## src/rtl/project.sv

```systemverilog
// Cartesian (X,Y,Z) to cylindrical (R,theta,Z) converter.
// Iterative CORDIC in vectoring mode: one capture edge, eight micro-rotation
// edges, one result edge, 9 clocks of latency per sample.
// Optional feature macro: PROJECT_GAIN_COMP_EN -- when defined, R is scaled
// by 155/256 to remove the CORDIC gain; otherwise R is the raw CORDIC x.
module project (
  input  logic       clk,
  input  logic       rst_n,
  input  logic       ena,
  input  logic [7:0] ui_in,
  input  logic [7:0] uio_in,
  input  logic [7:0] z_in,
  output logic [7:0] uo_out,
  output logic [7:0] uio_out,
  output logic [7:0] uio_oe,
  output logic [7:0] z_out
);

  typedef enum logic [1:0] {S_IDLE, S_RUN, S_DONE} state_t;

  state_t              r_state, w_next;
  logic                w_load, w_step, w_fin;
  logic signed [11:0]  r_x, r_y;
  logic [15:0]         r_z;
  logic [2:0]          r_cnt;
  logic [3:0]          r_sh;
  logic [7:0]          r_zin;
  logic                r_zero;

  // Rounded arithmetic right shift; rounding keeps the eight truncation
  // errors from piling up in one direction.
  function automatic logic signed [11:0] f_rsh(input logic signed [11:0] v,
                                               input logic [2:0] i);
    logic signed [12:0] t;
    logic signed [12:0] s;
    t = {v[11], v};
    if (i != 3'd0) t = t + (13'sd1 <<< (i - 3'd1));
    s = t >>> i;
    return s[11:0];
  endfunction

  // State register
  always_ff @(posedge clk or negedge rst_n) begin
    if (!rst_n) r_state <= S_IDLE;
    else        r_state <= w_next;
  end

  // Next-state logic: a conversion always runs to completion once accepted
  always_comb begin
    w_next = r_state;
    case (r_state)
      S_IDLE:  if (ena) w_next = S_RUN;
      S_RUN:   if (r_cnt == 3'd7) w_next = S_DONE;
      S_DONE:  w_next = S_IDLE;
      default: w_next = S_IDLE;
    endcase
  end

  // FSM outputs: capture, iterate, publish
  always_comb begin
    w_load = (r_state == S_IDLE) && ena;
    w_step = (r_state == S_RUN);
    w_fin  = (r_state == S_DONE);
  end

  // Pre-rotation into the right half-plane plus input normalisation.
  // Small vectors are shifted up so the 12-bit datapath keeps angular
  // resolution; the shift is undone when R is formed.
  logic signed [11:0] w_xs, w_ys, w_px, w_py;
  logic [15:0]        w_z0;
  logic [7:0]         w_ax, w_ay, w_m;
  logic [3:0]         w_sh;

  // Quadrant fold and shift selection for the capture edge
  always_comb begin
    w_xs = $signed({{4{ui_in[7]}}, ui_in});
    w_ys = $signed({{4{uio_in[7]}}, uio_in});
    w_px = w_xs;
    w_py = w_ys;
    w_z0 = 16'h0000;
    if (w_xs[11]) begin
      if (!w_ys[11]) begin
        w_px = w_ys;  w_py = -w_xs; w_z0 = 16'h4000;   // rotate -90, preset +90
      end else begin
        w_px = -w_ys; w_py = w_xs;  w_z0 = 16'hC000;   // rotate +90, preset -90
      end
    end
    w_ax = ui_in[7]  ? (~ui_in  + 8'd1) : ui_in;
    w_ay = uio_in[7] ? (~uio_in + 8'd1) : uio_in;
    w_m  = (w_ax > w_ay) ? w_ax : w_ay;
    // keep max(|X|,|Y|) << sh <= 512 so x never exceeds ~1200
    casez (w_m)
      8'b1???????, 8'b01??????: w_sh = 4'd2;
      8'b001?????:              w_sh = 4'd3;
      8'b0001????:              w_sh = 4'd4;
      8'b00001???:              w_sh = 4'd5;
      8'b000001??:              w_sh = 4'd6;
      8'b0000001?:              w_sh = 4'd7;
      default:                  w_sh = 4'd8;
    endcase
  end

  // atan(2^-i) in units of 65536 per turn
  logic [15:0] w_atan;
  always_comb begin
    case (r_cnt)
      3'd0:    w_atan = 16'd8192;
      3'd1:    w_atan = 16'd4836;
      3'd2:    w_atan = 16'd2555;
      3'd3:    w_atan = 16'd1297;
      3'd4:    w_atan = 16'd651;
      3'd5:    w_atan = 16'd326;
      3'd6:    w_atan = 16'd163;
      default: w_atan = 16'd81;
    endcase
  end

  logic signed [11:0] w_xsh, w_ysh;
  assign w_xsh = f_rsh(r_x, r_cnt);
  assign w_ysh = f_rsh(r_y, r_cnt);

  // Iteration datapath: capture on E0, one micro-rotation per RUN edge
  always_ff @(posedge clk or negedge rst_n) begin
    if (!rst_n) begin
      r_x <= '0; r_y <= '0; r_z <= '0; r_cnt <= '0;
      r_sh <= '0; r_zin <= '0; r_zero <= 1'b0;
    end else if (w_load) begin
      r_x    <= w_px <<< w_sh;
      r_y    <= w_py <<< w_sh;
      r_z    <= w_z0;
      r_cnt  <= 3'd0;
      r_sh   <= w_sh;
      r_zin  <= z_in;
      r_zero <= (ui_in == 8'd0) && (uio_in == 8'd0);
    end else if (w_step) begin
      if (!r_y[11]) begin
        r_x <= r_x + w_ysh; r_y <= r_y - w_xsh; r_z <= r_z + w_atan;
      end else begin
        r_x <= r_x - w_ysh; r_y <= r_y + w_xsh; r_z <= r_z - w_atan;
      end
      r_cnt <= r_cnt + 3'd1;
    end
  end

  // Magnitude: undo the normalisation shift, optionally remove CORDIC gain
  logic [20:0] w_rq;
  logic [7:0]  w_r;
  logic [15:0] w_zr;
  always_comb begin
`ifdef PROJECT_GAIN_COMP_EN
    w_rq = (21'(r_x[10:0]) * 21'd155 + (21'd1 << (r_sh + 4'd7)))
           >> ({1'b0, r_sh} + 5'd8);
`else
    w_rq = (21'(r_x[10:0]) + (21'd1 << (r_sh - 4'd1))) >> r_sh;
`endif
    w_r  = (|w_rq[20:8]) ? 8'hFF : w_rq[7:0];
    w_zr = r_z + 16'd128;
  end

  // Result registers: all three outputs change together on the DONE edge
  always_ff @(posedge clk or negedge rst_n) begin
    if (!rst_n) begin
      uo_out <= '0; uio_out <= '0; z_out <= '0;
    end else if (w_fin) begin
      uo_out  <= w_r;
      uio_out <= r_zero ? 8'd0 : w_zr[15:8];
      z_out   <= r_zin;
    end
  end

  // uio pins drive theta from the first edge after reset
  always_ff @(posedge clk or negedge rst_n) begin
    if (!rst_n) uio_oe <= 8'h00;
    else        uio_oe <= 8'hFF;
  end

endmodule

```

## config.mk

```make
export PLATFORM = ihp-sg13g2
export DESIGN_NAME = project
export DESIGN_NICKNAME = d
export VERILOG_FILES = /design/src/rtl/project.sv
export SDC_FILE = /design/constraint.sdc
export NUM_CORES = 1
export LEC_CHECK = 0
export ABC_AREA = 1
export BUFFER_PORTS_ARGS = -buffer_cell sg13g2_buf_2
export CORE_ASPECT_RATIO = 0.6
export CORE_MARGIN = 20
export CORE_UTILIZATION = 35
export DETAILED_ROUTE_END_ITERATION = 8
export HOLD_SLACK_MARGIN = 0.03
export PLACE_DENSITY_LB_ADDON = 0.08
export SLEW_MARGIN = 10
export SYNTH_ARGS = -nofsm -noshare
export SYNTH_HDL_FRONTEND = slang
export SYNTH_SLANG_ARGS = --single-unit
```

## constraint.sdc

```tcl
create_clock -name clk -period 4.7 [get_ports clk]
set_input_delay 0.94 -clock clk [delete_from_list [all_inputs] [get_ports clk]]
set_output_delay 0.94 -clock clk [all_outputs]
set_load 0.1 [all_outputs]
```

; ---- Word-level counts from Yosys, hierarchy flattened
; Cells that the tools add are included.
[totals]
reg_bits = 83
in_bits = 27
elab_cells = 96
[op_classes]
add_sub_neg = 17
magnitude_cmp = 1
n_eq_ne = 17
shifts = 7
mux = 29
bitwise = 2
n_reduce_logical = 11
[op_table]
columns = cell, count
row1 = 12-bit two-way mux, 10
row2 = 14-bit one-hot mux with 7 select lines, 1
row3 = 16-bit two-way mux, 5
row4 = 8-bit two-way mux, 5
row5 = 12-bit by 13-bit adder with 13-bit output, 2
row6 = 13-bit two-way mux, 2
row7 = 13-bit by 3-bit >>> shifter with 12-bit output, 2
row8 = 12-bit adder, 2
row9 = 8-bit negator with 12-bit output, 2
row10 = 4-bit one-hot mux with 6 select lines, 1
row11 = 12-bit by 4-bit <<< shifter with 12-bit output, 2
row12 = 12-bit subtractor, 2
row13 = 11-bit by 21-bit adder with 21-bit output, 1
row14 = 1-bit by 4-bit << shifter with 21-bit output (first input constant), 1
row15 = 21-bit by 4-bit >> shifter with 21-bit output, 1
row16 = 16-bit adder, 1
row17 = 16-bit by 8-bit adder with 16-bit output (second input constant), 1
row18 = 8-bit by 1-bit adder with 8-bit output (second input constant), 2
row19 = 8-bit zero test, 2
row20 = 8-bit inverter, 2
row21 = 16-bit subtractor, 1
row22 = 13-bit OR reduction, 1
row23 = 2-bit by 3-bit <<< shifter with 13-bit output (first input constant), 1
row24 = 3-bit == test (second input constant), 4
row25 = other kinds (24), 30

; ---- Logic depth before layout (Yosys ltp)
; Gate-level depths: netlist of run 1.
[depth]
depth_word = 10
depth_mapped = 41
ltp_nobuf = 40

; ---- Worst setup path before layout of run 1
; OpenSTA, ideal clock, no wires.
[synth_timing]
path_kind = input -> register
start = in uio_in[7]
end = reg r_x[7]
setup_time_ns = 0.124
arrival_time_ns = 3.263
t_required_ns = 4.576
slack_ns = 1.313
cell_stages = 27
path_buffers = 4
path_cell_list = buf_1 > inv_1 > buf_1 > a22oi_1 > nor2_1 > o21ai_1 > o21ai_1 > nand3_1 > nand3_1 > nand3_1 > nand3_1 > nand2_1 > o21ai_1 > buf_1 > o21ai_1 > nand2_1 > nor3_1 > nand4_1 > nand2_1 > buf_1 > nor2_1 > a21oi_1 > o21ai_1 > a221oi_1 > a21oi_1 > o21ai_1 > o21ai_1
[synth_via]
elab_chain_len = 10
elab_cells_between_ends = 18
cone_classes = add/sub (2) / order compare (1) / eq/ne (6) / shift (1) / mux (6) / bitwise (1) / reduce/logical (1)
[synth_rtl]
columns = item, line_no
row1 = "start, declared", 11  ; input logic [7:0] uio_in,
row2 = 8-bit inverter, 89  ; w_ay = uio_in[7] ? (~uio_in + 8'd1) : uio_in;
row3 = 8-bit by 1-bit adder with 8-bit output, 89
row4 = 8-bit two-way mux, 89
row5 = 8-bit greater-than comparator, 90  ; w_m = (w_ax > w_ay) ? w_ax : w_ay;
row6 = 8-bit two-way mux, 90
row7 = 2-bit by 1-bit == test with 1-bit output, 92  ; casez (w_m)
row8 = 2-bit OR reduction, 92
row9 = 4-bit one-hot mux with 6 select lines, 92
row10 = 12-bit by 4-bit <<< shifter with 12-bit output *, 128  ; r_x <= w_px <<< w_sh;
row11 = 12-bit two-way mux *, 127  ; end else if (w_load) begin
row12 = "end signal, assigned", 128
row13 = "end signal, assigned", 137  ; r_x <= r_x + w_ysh; r_y <= r_y - w_xsh; r_z <= r_z + w_atan;
row14 = "end signal, assigned", 139  ; r_x <= r_x - w_ysh; r_y <= r_y + w_xsh; r_z <= r_z - w_atan;
row15 = "end, declared", 23  ; logic signed [11:0] r_x, r_y;
; Every way passes the cells marked *; elsewhere a longest branch is shown, timed or not.
; A chain may end at the register's enable or synchronous reset.

; ---- Worst setup path after layout of run 1
[layout_timing]
start = reg r_cnt[0]
end = reg r_y[11]
[layout_via]
elab_chain_len = 9
elab_cells_between_ends = 11
cone_classes = add/sub (4) / shift (2) / mux (4) / reduce/logical (1)
[layout_rtl]
columns = item, line_no
row1 = "start, declared", 25  ; logic [2:0] r_cnt;
row2 = "start signal, assigned", 141  ; r_cnt <= r_cnt + 3'd1;
row3 = 3-bit by 1-bit subtractor with 3-bit output, 37  ; if (i != 3'd0) t = t + (13'sd1 <<< (i - 3'd1));
row4 = 2-bit by 3-bit <<< shifter with 13-bit output, 37
row5 = 12-bit by 13-bit adder with 13-bit output, 37
row6 = 13-bit two-way mux, 37
row7 = 13-bit by 3-bit >>> shifter with 12-bit output *, 38  ; s = t >>> i;
row8 = 12-bit subtractor / 12-bit adder (equally long branches), "137, 139"
row9 = 12-bit two-way mux *, 136  ; if (!r_y[11]) begin
row10 = 12-bit two-way mux *, 135  ; end else if (w_step) begin
row11 = 12-bit two-way mux *, 127
row12 = "end signal, assigned", 129  ; r_y <= w_py <<< w_sh;
row13 = "end signal, assigned", 137
row14 = "end signal, assigned", 139
row15 = "end, declared", 23
; Every way passes the cells marked *; elsewhere a longest branch is shown, timed or not. The select of a mux whose other input is x is not followed.

==> results of run 1 <==
-- area by class of cell --
type / count / area, um^2 / area share [%]
Multi-Input combinational cell: 1110 / 10100 / 58.8
Clock inverter: 13 / 70.8 / 0.413
Tie cell: 1 / 7.26 / 0.0424
Timing Repair Buffer: 134 / 1080 / 6.29
Inverter: 192 / 1080 / 6.31
Sequential cell: 83 / 4070 / 23.7
Clock buffer: 17 / 749 / 4.38
-- synth_stat cells, drive strengths merged --
| cell | count | share of area, % |
|---|---|---|
| a221oi | 4 | 0.36 |
| and2 | 15 | 0.85 |
| nor2 | 152 | 7.0 |
| inv | 192 | 6.7 |
| mux2 | 6 | 0.68 |
| nor2b | 26 | 1.5 |
| nor4 | 1 | 0.068 |
| nor3 | 15 | 0.89 |
| o21ai | 114 | 6.4 |
| xnor2 | 52 | 4.7 |
| or3 | 1 | 0.079 |
| a21oi | 141 | 8.0 |
| nand2b | 45 | 2.7 |
| nand3b | 12 | 0.95 |
| a21o | 21 | 1.7 |
| a22oi | 40 | 2.7 |
| or2 | 2 | 0.11 |
| nand4 | 6 | 0.41 |
| nand3 | 117 | 6.6 |
| and3 | 4 | 0.32 |
| buf | 67 | 5.2 |
| dfrbpq | 83 | 25 |
| nand2 | 317 | 15 |
| xor2 | 19 | 1.7 |
| tiehi | 1 | 0.045 |
-- critical path: cells and delay by family, from the launching register on --
| kind | cells | cell delay [ps] |
|---|---|---|
| XOR/XNOR | 2 | 350 |
| buffers and inverters | 4 | 360 |
| flip-flops | 1 | 280 |
| AND/OR/NAND/NOR | 31 | 2860 |
-- stage by stage --
stage               hold slack [ps]  utilization (%)  setup slack [ps]  area (um^2)
floorplan                       268                -              1310        16100
global placement                281             36.4               697        16300
detailed placement              287             36.4               605        16300
CTS                             294             38.2               769        17100
global route                    310             38.2               260        17100
finish                          290             38.2               735        17100
-- cell families (layout without fill, tap and decap cells) --
logic type	after synthesis	in the layout	share of synthesized area, %
multiplexers	6	6	0.678
other	1	1	0.0452
XOR/XNOR	71	71	6.42
flip-flops	83	83	25.3
AO/OA/AOI/OAI	320	320	19.1
buffers and inverters	259	356	11.9
AND/OR/NAND/NOR	713	713	36.5
-- cells in the final DEF (no fill, tap or decap), drive strengths merged, types with 21 or more instances in the layout --
cell	instances
nand2	317
inv	205
nor2	152
buf	151
a21oi	141
nand3	117
o21ai	114
dfrbpq	83
xnor2	52
nand2b	45
a22oi	40
nor2b	26
a21o	21
-- per-layer routing --
metal	vias to the layer above	global-route usage, %	part of all wire, %
Metal2	4117	14.5	43
Metal5	-	0	0.031
Metal4	2	0.0132	1.0
Metal1	4937	-	-
Metal3	82	16.6	56
-- worst max path at each step --
stage                   start  slack (ps)      end  cells after the start
finish               r_cnt[0]         730  r_y[11]                     37
CTS                  r_cnt[0]         770  r_y[11]                     36
detailed placement   ui_in[0]         610   r_y[8]                     29
global route         r_cnt[0]         260  r_x[11]                     35
floorplan           uio_in[7]        1310   r_x[7]                     27
global placement     ui_in[1]         700   r_y[7]                     28
-- flip-flops by register name, summed over array words and instances, names as in the netlist --
signal,count
r_z,16
r_x,12
r_y,12
r_zin,8
uio_out,8
uo_out,8
z_out,8
r_sh,4
r_cnt,3
r_state,2
r_zero,1
uio_oe,1
==> metrics.md, run 1 <==
| Metric | Value |
|---|---|
| Reg-to-reg slack, setup | 730 ps |
| Setup Fix Bufs, Post-CTS | 0 |
| Depth of the most critical reg-to-reg path | 37 |
| Critical path's slowest cell | dfrbpq_1 |
| Buffer type at the clock tree root | buf_8 |
| CTS H-tree lvls | 4 |
| Cell with the most instances on the worst path | nand2_2 |
| Antenna diode count | 0 |
| Wire length of the first global-routing pass | roughly 60000 um |
| Reg2Reg Capture Point | r_y[11] |
| Final ANT Viol Nets | 0 |
| Total number of nets in the final design | 1566 |
| Metal2 layer wirelength in the final routing | ~17000 um |
| Pin slew with the least headroom to its limit | between 300 and 400 ps |
| Initial antenna violation count | 0 |
| Detailed-route wire length per cell | roughly 25 um |
| Full die area | around 65000 um^2 |
| Unrepaired setup endpoints after global routing | false |
| Wire length on Metal4 | 396 um |
| Outcome | finished with violations |
| Via density per instance | around 5.9 |
| Worst hold path depth | 2 |
| Post-route clock period utilization | 84.4% |
| Clock buffers created by TritonCTS | 17 |
| Number of buffers on the longest clock path | 2 |
| Count of distinct cell types in the synthesized netlist | 36 |
| Overall global routing resource usage | under 10% |
| TritonCTS clock tree | done |
| Sum of Metal3 wire segment lengths after detailed routing | 21800 um |
| Fraction of final layout cells sized beyond drive strength 1 | around 8.5% |
| Category of the worst setup path launch point | flip-flop |
| Failing checks | fanout limit |
| Clock tree skew after final layout | approximately 9.3 ps |
| Number of DRC markers in iteration 0 | about 320 |
| Required time at the worst-slack endpoint | around 5000 ps |
| P&R area growth vs syn | 6.64% |
| Routed Wire Length | 38900 um |
| Non-filler cells, final | 1550 |
| Post-synth design cell area | 16100 um^2 |
| Skew-Pair Late Insertion Delay | about 300 ps |
| Post-cts repair resize count | 0 |
| Max_slew headroom | between 80% and 90% |
| Hold path startpoint | r_zin[5] |
| Hold Fails Final Rpt | 0 |
| Count of state elements after synthesis | 83 |
| Total iterations of the first detailed-routing run | 5 |
| Post-synthesis net count | approximately 1500 |
| Final-layout setup total negative slack | 0 ps |
| Warnings from Yosys | 1 |
| Tap Cells | 0 |
| Maximum number of pins on one net before global-route repair | 17 |
| Final Max Slew Viols | 0 |
| Count of pins on the block boundary | a little under 60 |
| Die Ht | around 210 um |
| Number of max-fanout violations in the final report | 1 |
| Crit-path max FO | 7 |
| Synth Instances | approximately 1500 |
| Total grt overflow | 0 |
| Global placement routability congestion | 0.457 |
| Class of the tightest hold or removal check | reg -> reg |
| Highest cell delay on the worst timing path | 280 ps |
| Via count of the first global-routing pass | ~9500 |
| Initial standard-cell utilization of the core | a little over a third |
| Post-placement cell count | between 1500 and 2000 |
| Area of the core | 44900 um^2 |
| Number of rows created at floorplan | 43 |
| Clock Pin Slew Worst Setup and Hold Paths | 30 ps |
| Seq/Total Area, Yosys | 25.3% |
| Number of hold buffers added after cts | 0 |
| Port Buffers | slightly below 60 |
| Total of max-cap violations | 0 |
| Clock sinks | 83 |
| Worst Setup End Kind | flip-flop |
| R2R Path Start | r_cnt[0] |
| Floorplan die width | between 300 and 400 um |
| Total of endpoints with negative setup slack in the final report | 0 |
| Fin crit period | 3970 ps |
| Worst hold path endpoint | z_out[5] |
| Critical setup path kind | reg -> reg |
| Via count of the routed design | ~9100 |
| HPWL after detailed placement | roughly 33000 um |
| Number of fill cells | roughly 3000 |
| Maximum frequency from static timing analysis | roughly 0.25 GHz |
| Crit path DAT | around 4200 ps |
| Per-instance average area after synthesis | approximately 11 um^2 |
| DRC | 0 |
Power of run 1 is left out: the tool's default activity adds up to more than one toggle a clock period on the data nets, which glitch-free logic cannot reach.
==> run 2: changes to the inputs <==
==> constraint.sdc (replaced) <==
create_clock -name clk -period 3.6 [get_ports clk]
set_input_delay 0.72 -clock clk [delete_from_list [all_inputs] [get_ports clk]]
set_output_delay 0.72 -clock clk [all_outputs]
set_load 0.1 [all_outputs]
==> run 2 against run 1 <==
The flow still finishes with violations (fanout limit); largest cell class unchanged; final cell count up 6.1%; maximum frequency up 16%; sequential share of layout area down 1.1 points; count of clock-buffer cells in the layout did not move; highest routed layer unchanged; critical path type unchanged; critical path depth increased by 1; clock skew grew 5.1 ps.
==> metrics.md, run 2 (synthesis gave the netlist of run 1 again) <==
| Metric | Value |
|---|---|
| Outcome | finished with violations |
| Failing checks | fanout limit |
| Worst-case hold slack | 288 ps |
| Routed Wire Length | ~40000 um |
| Clock sinks | 83 |
| Die Ht | between 200 and 250 um |
| Hold Fails Final Rpt | 0 |
| Count of pins on the block boundary | 59 |
| Cell with the most instances on the worst path | nand2_2 |
| Maximum number of pins on one net before global-route repair | 17 |
| Initial antenna violation count | 0 |
| DRC | 0 |
| Floorplan die width | ~320 um |
| Reg2Reg Capture Point | r_y[11] |
| Largest register FFs | 16 |
| Worst hold path depth | 2 |
| Skew-Pair Late Insertion Delay | roughly 310 ps |
| Number of DRC markers in iteration 0 | ~370 |
| CTS H-tree lvls | 4 |
| Final Max Slew Viols | 0 |
| Total of endpoints with negative setup slack in the final report | 0 |
| Number of buffers on the longest clock path | 2 |
| HPWL after detailed placement | about 34000 um |
| Worst hold path endpoint | z_out[7] |
| Fin crit period | approximately 3400 ps |
| Maximum frequency from static timing analysis | roughly 0.3 GHz |
| Via count of the first global-routing pass | 9630 |
| R2R Path Start | r_cnt[1] |
| Hold path startpoint | r_zin[7] |
| Number of rows created at floorplan | 43 |
| Largest register by flop count | r_z |
| Port Buffers | 58 |
| Sum of Metal3 wire segment lengths after detailed routing | about 23000 um |
| Initial standard-cell utilization of the core | around 36% |
| Metal2 layer wirelength in the final routing | between 15000 and 20000 um |
| Overall global routing resource usage | about 8% |
| Commonest non-fill, non-tap cells in the layout | 269 x nand2_1, 192 x inv_1, 157 x buf_1, 134 x a21oi_1, 133 x nor2_1 |
| Area of the core | about 45000 um^2 |
| Total iterations of the first detailed-routing run | 4 |
| Detailed-route wire length per cell | between 20 and 25 um |
| Clock tree skew after final layout | about 14 ps |
| Critical setup path kind | reg -> reg |
| Wire length on Metal4 | 510 um |
| Total grt overflow | 0 |
| Final ANT Viol Nets | 0 |
| Dpl cell area | between 15000 and 20000 um^2 |
| P&R area growth vs syn | 12.3% |
| Class of the tightest hold or removal check | reg -> reg |
| Wire length of the first global-routing pass | between 60000 and 70000 um |
| Buffer type at the clock tree root | buf_8 |
| Unrepaired setup endpoints after global routing | true |
| Total number of nets in the final design | between 1500 and 2000 |
| Largest regs | r_z (16), r_x (12), r_y (12) |
| Depth of the most critical reg-to-reg path | 38 |
| Clock buffers created by TritonCTS | 17 |
| Category of the worst setup path launch point | flip-flop |
| Highest cell delay on the worst timing path | ~240 ps |
| Global placement routability congestion | 0.465 |
| Tap Cells | 0 |
| Number of max-fanout violations in the final report | 1 |
| Worst setup path start | r_cnt[1] |
| Pin slew with the least headroom to its limit | between 300 and 400 ps |
| Total of max-cap violations | 0 |
| Antenna diode count | 0 |
| Most common library cell in the layout ignoring fill and taps | nand2_1 |
| Max_slew headroom | a little under nine tenths |
| TritonCTS clock tree | done |
| Via density per instance | 5.82 |
| Fraction of final layout cells sized beyond drive strength 1 | between 10% and 20% |
| Design area | around 18000 um^2 |
| Post-route clock period utilization | a little over nine tenths |
| Critical path's slowest cell | dfrbpq_2 |
| Clock Pin Slew Worst Setup and Hold Paths | about 30 ps |
| Full die area | about 65000 um^2 |
| Worst Setup End Kind | flip-flop |
| Crit-path max FO | 5 |
| Crit path DAT | 3600 ps |
| Required time at the worst-slack endpoint | around 3800 ps |
| Via count of the routed design | 9574 |
| Reg-to-reg slack, setup | around 190 ps |
run 2: final cells by class:
type	instances	area (um^2)
clock buffer	17	749
sequential	83	4070
clock inverter	13	70.8
timing repair buffer	228	1820
inverter	192	1080
tie	1	7.26
fill	3048	26800
multi-input combinational	1110	10200
run 2: metal layers:
metal   GRT usage [%]  part of all wire, %  vias to the layer above
Metal1              -                    -                     5133
Metal2           15.1                   43                     4319
Metal3           16.9                   56                      120
Metal4              0                  1.3                        2
Metal5              0               0.0074                        -
run 2: worst max path at each step:
| stage | endpoint | cells after the start |
|---|---|---|
| floorplan | r_x[7] | 27 |
| global placement | r_x[4] | 28 |
| detailed placement | r_y[8] | 27 |
| CTS | r_y[11] | 34 |
| global route | r_y[11] | 37 |
| finish | r_y[11] | 38 |
run 2: worst max-delay path: cells and delay by family, from the launching register on:
kind	cells	cell delay, ps
flops	1	240
compound gates	1	160
xor+xnor	1	110
simple gates	31	2440
buf+inv	5	340
run 2: per-stage QoR:
step / setup TNS (ps) / util (%) / cells / worst slack (ps)
after CTS: 0 / 38.7 / 1579 / 114
after floorplan: 0 / - / 1453 / 433
after detailed placement: -27.8 / 36.8 / 1549 / -27.8
after global placement: -7.37 / 36.8 / 1549 / -7.37
final: 0 / 40.2 / 1644 / 185
after global routing: -482 / 40.2 / 1644 / -122
run 2: what timing repair did:
action,in CTS,in global routing
hold buffers,0,0
setup buffers,0,65
resized for setup,0,49
setup endpoints to repair,0,25
Power of run 2 is left out for the same reason.
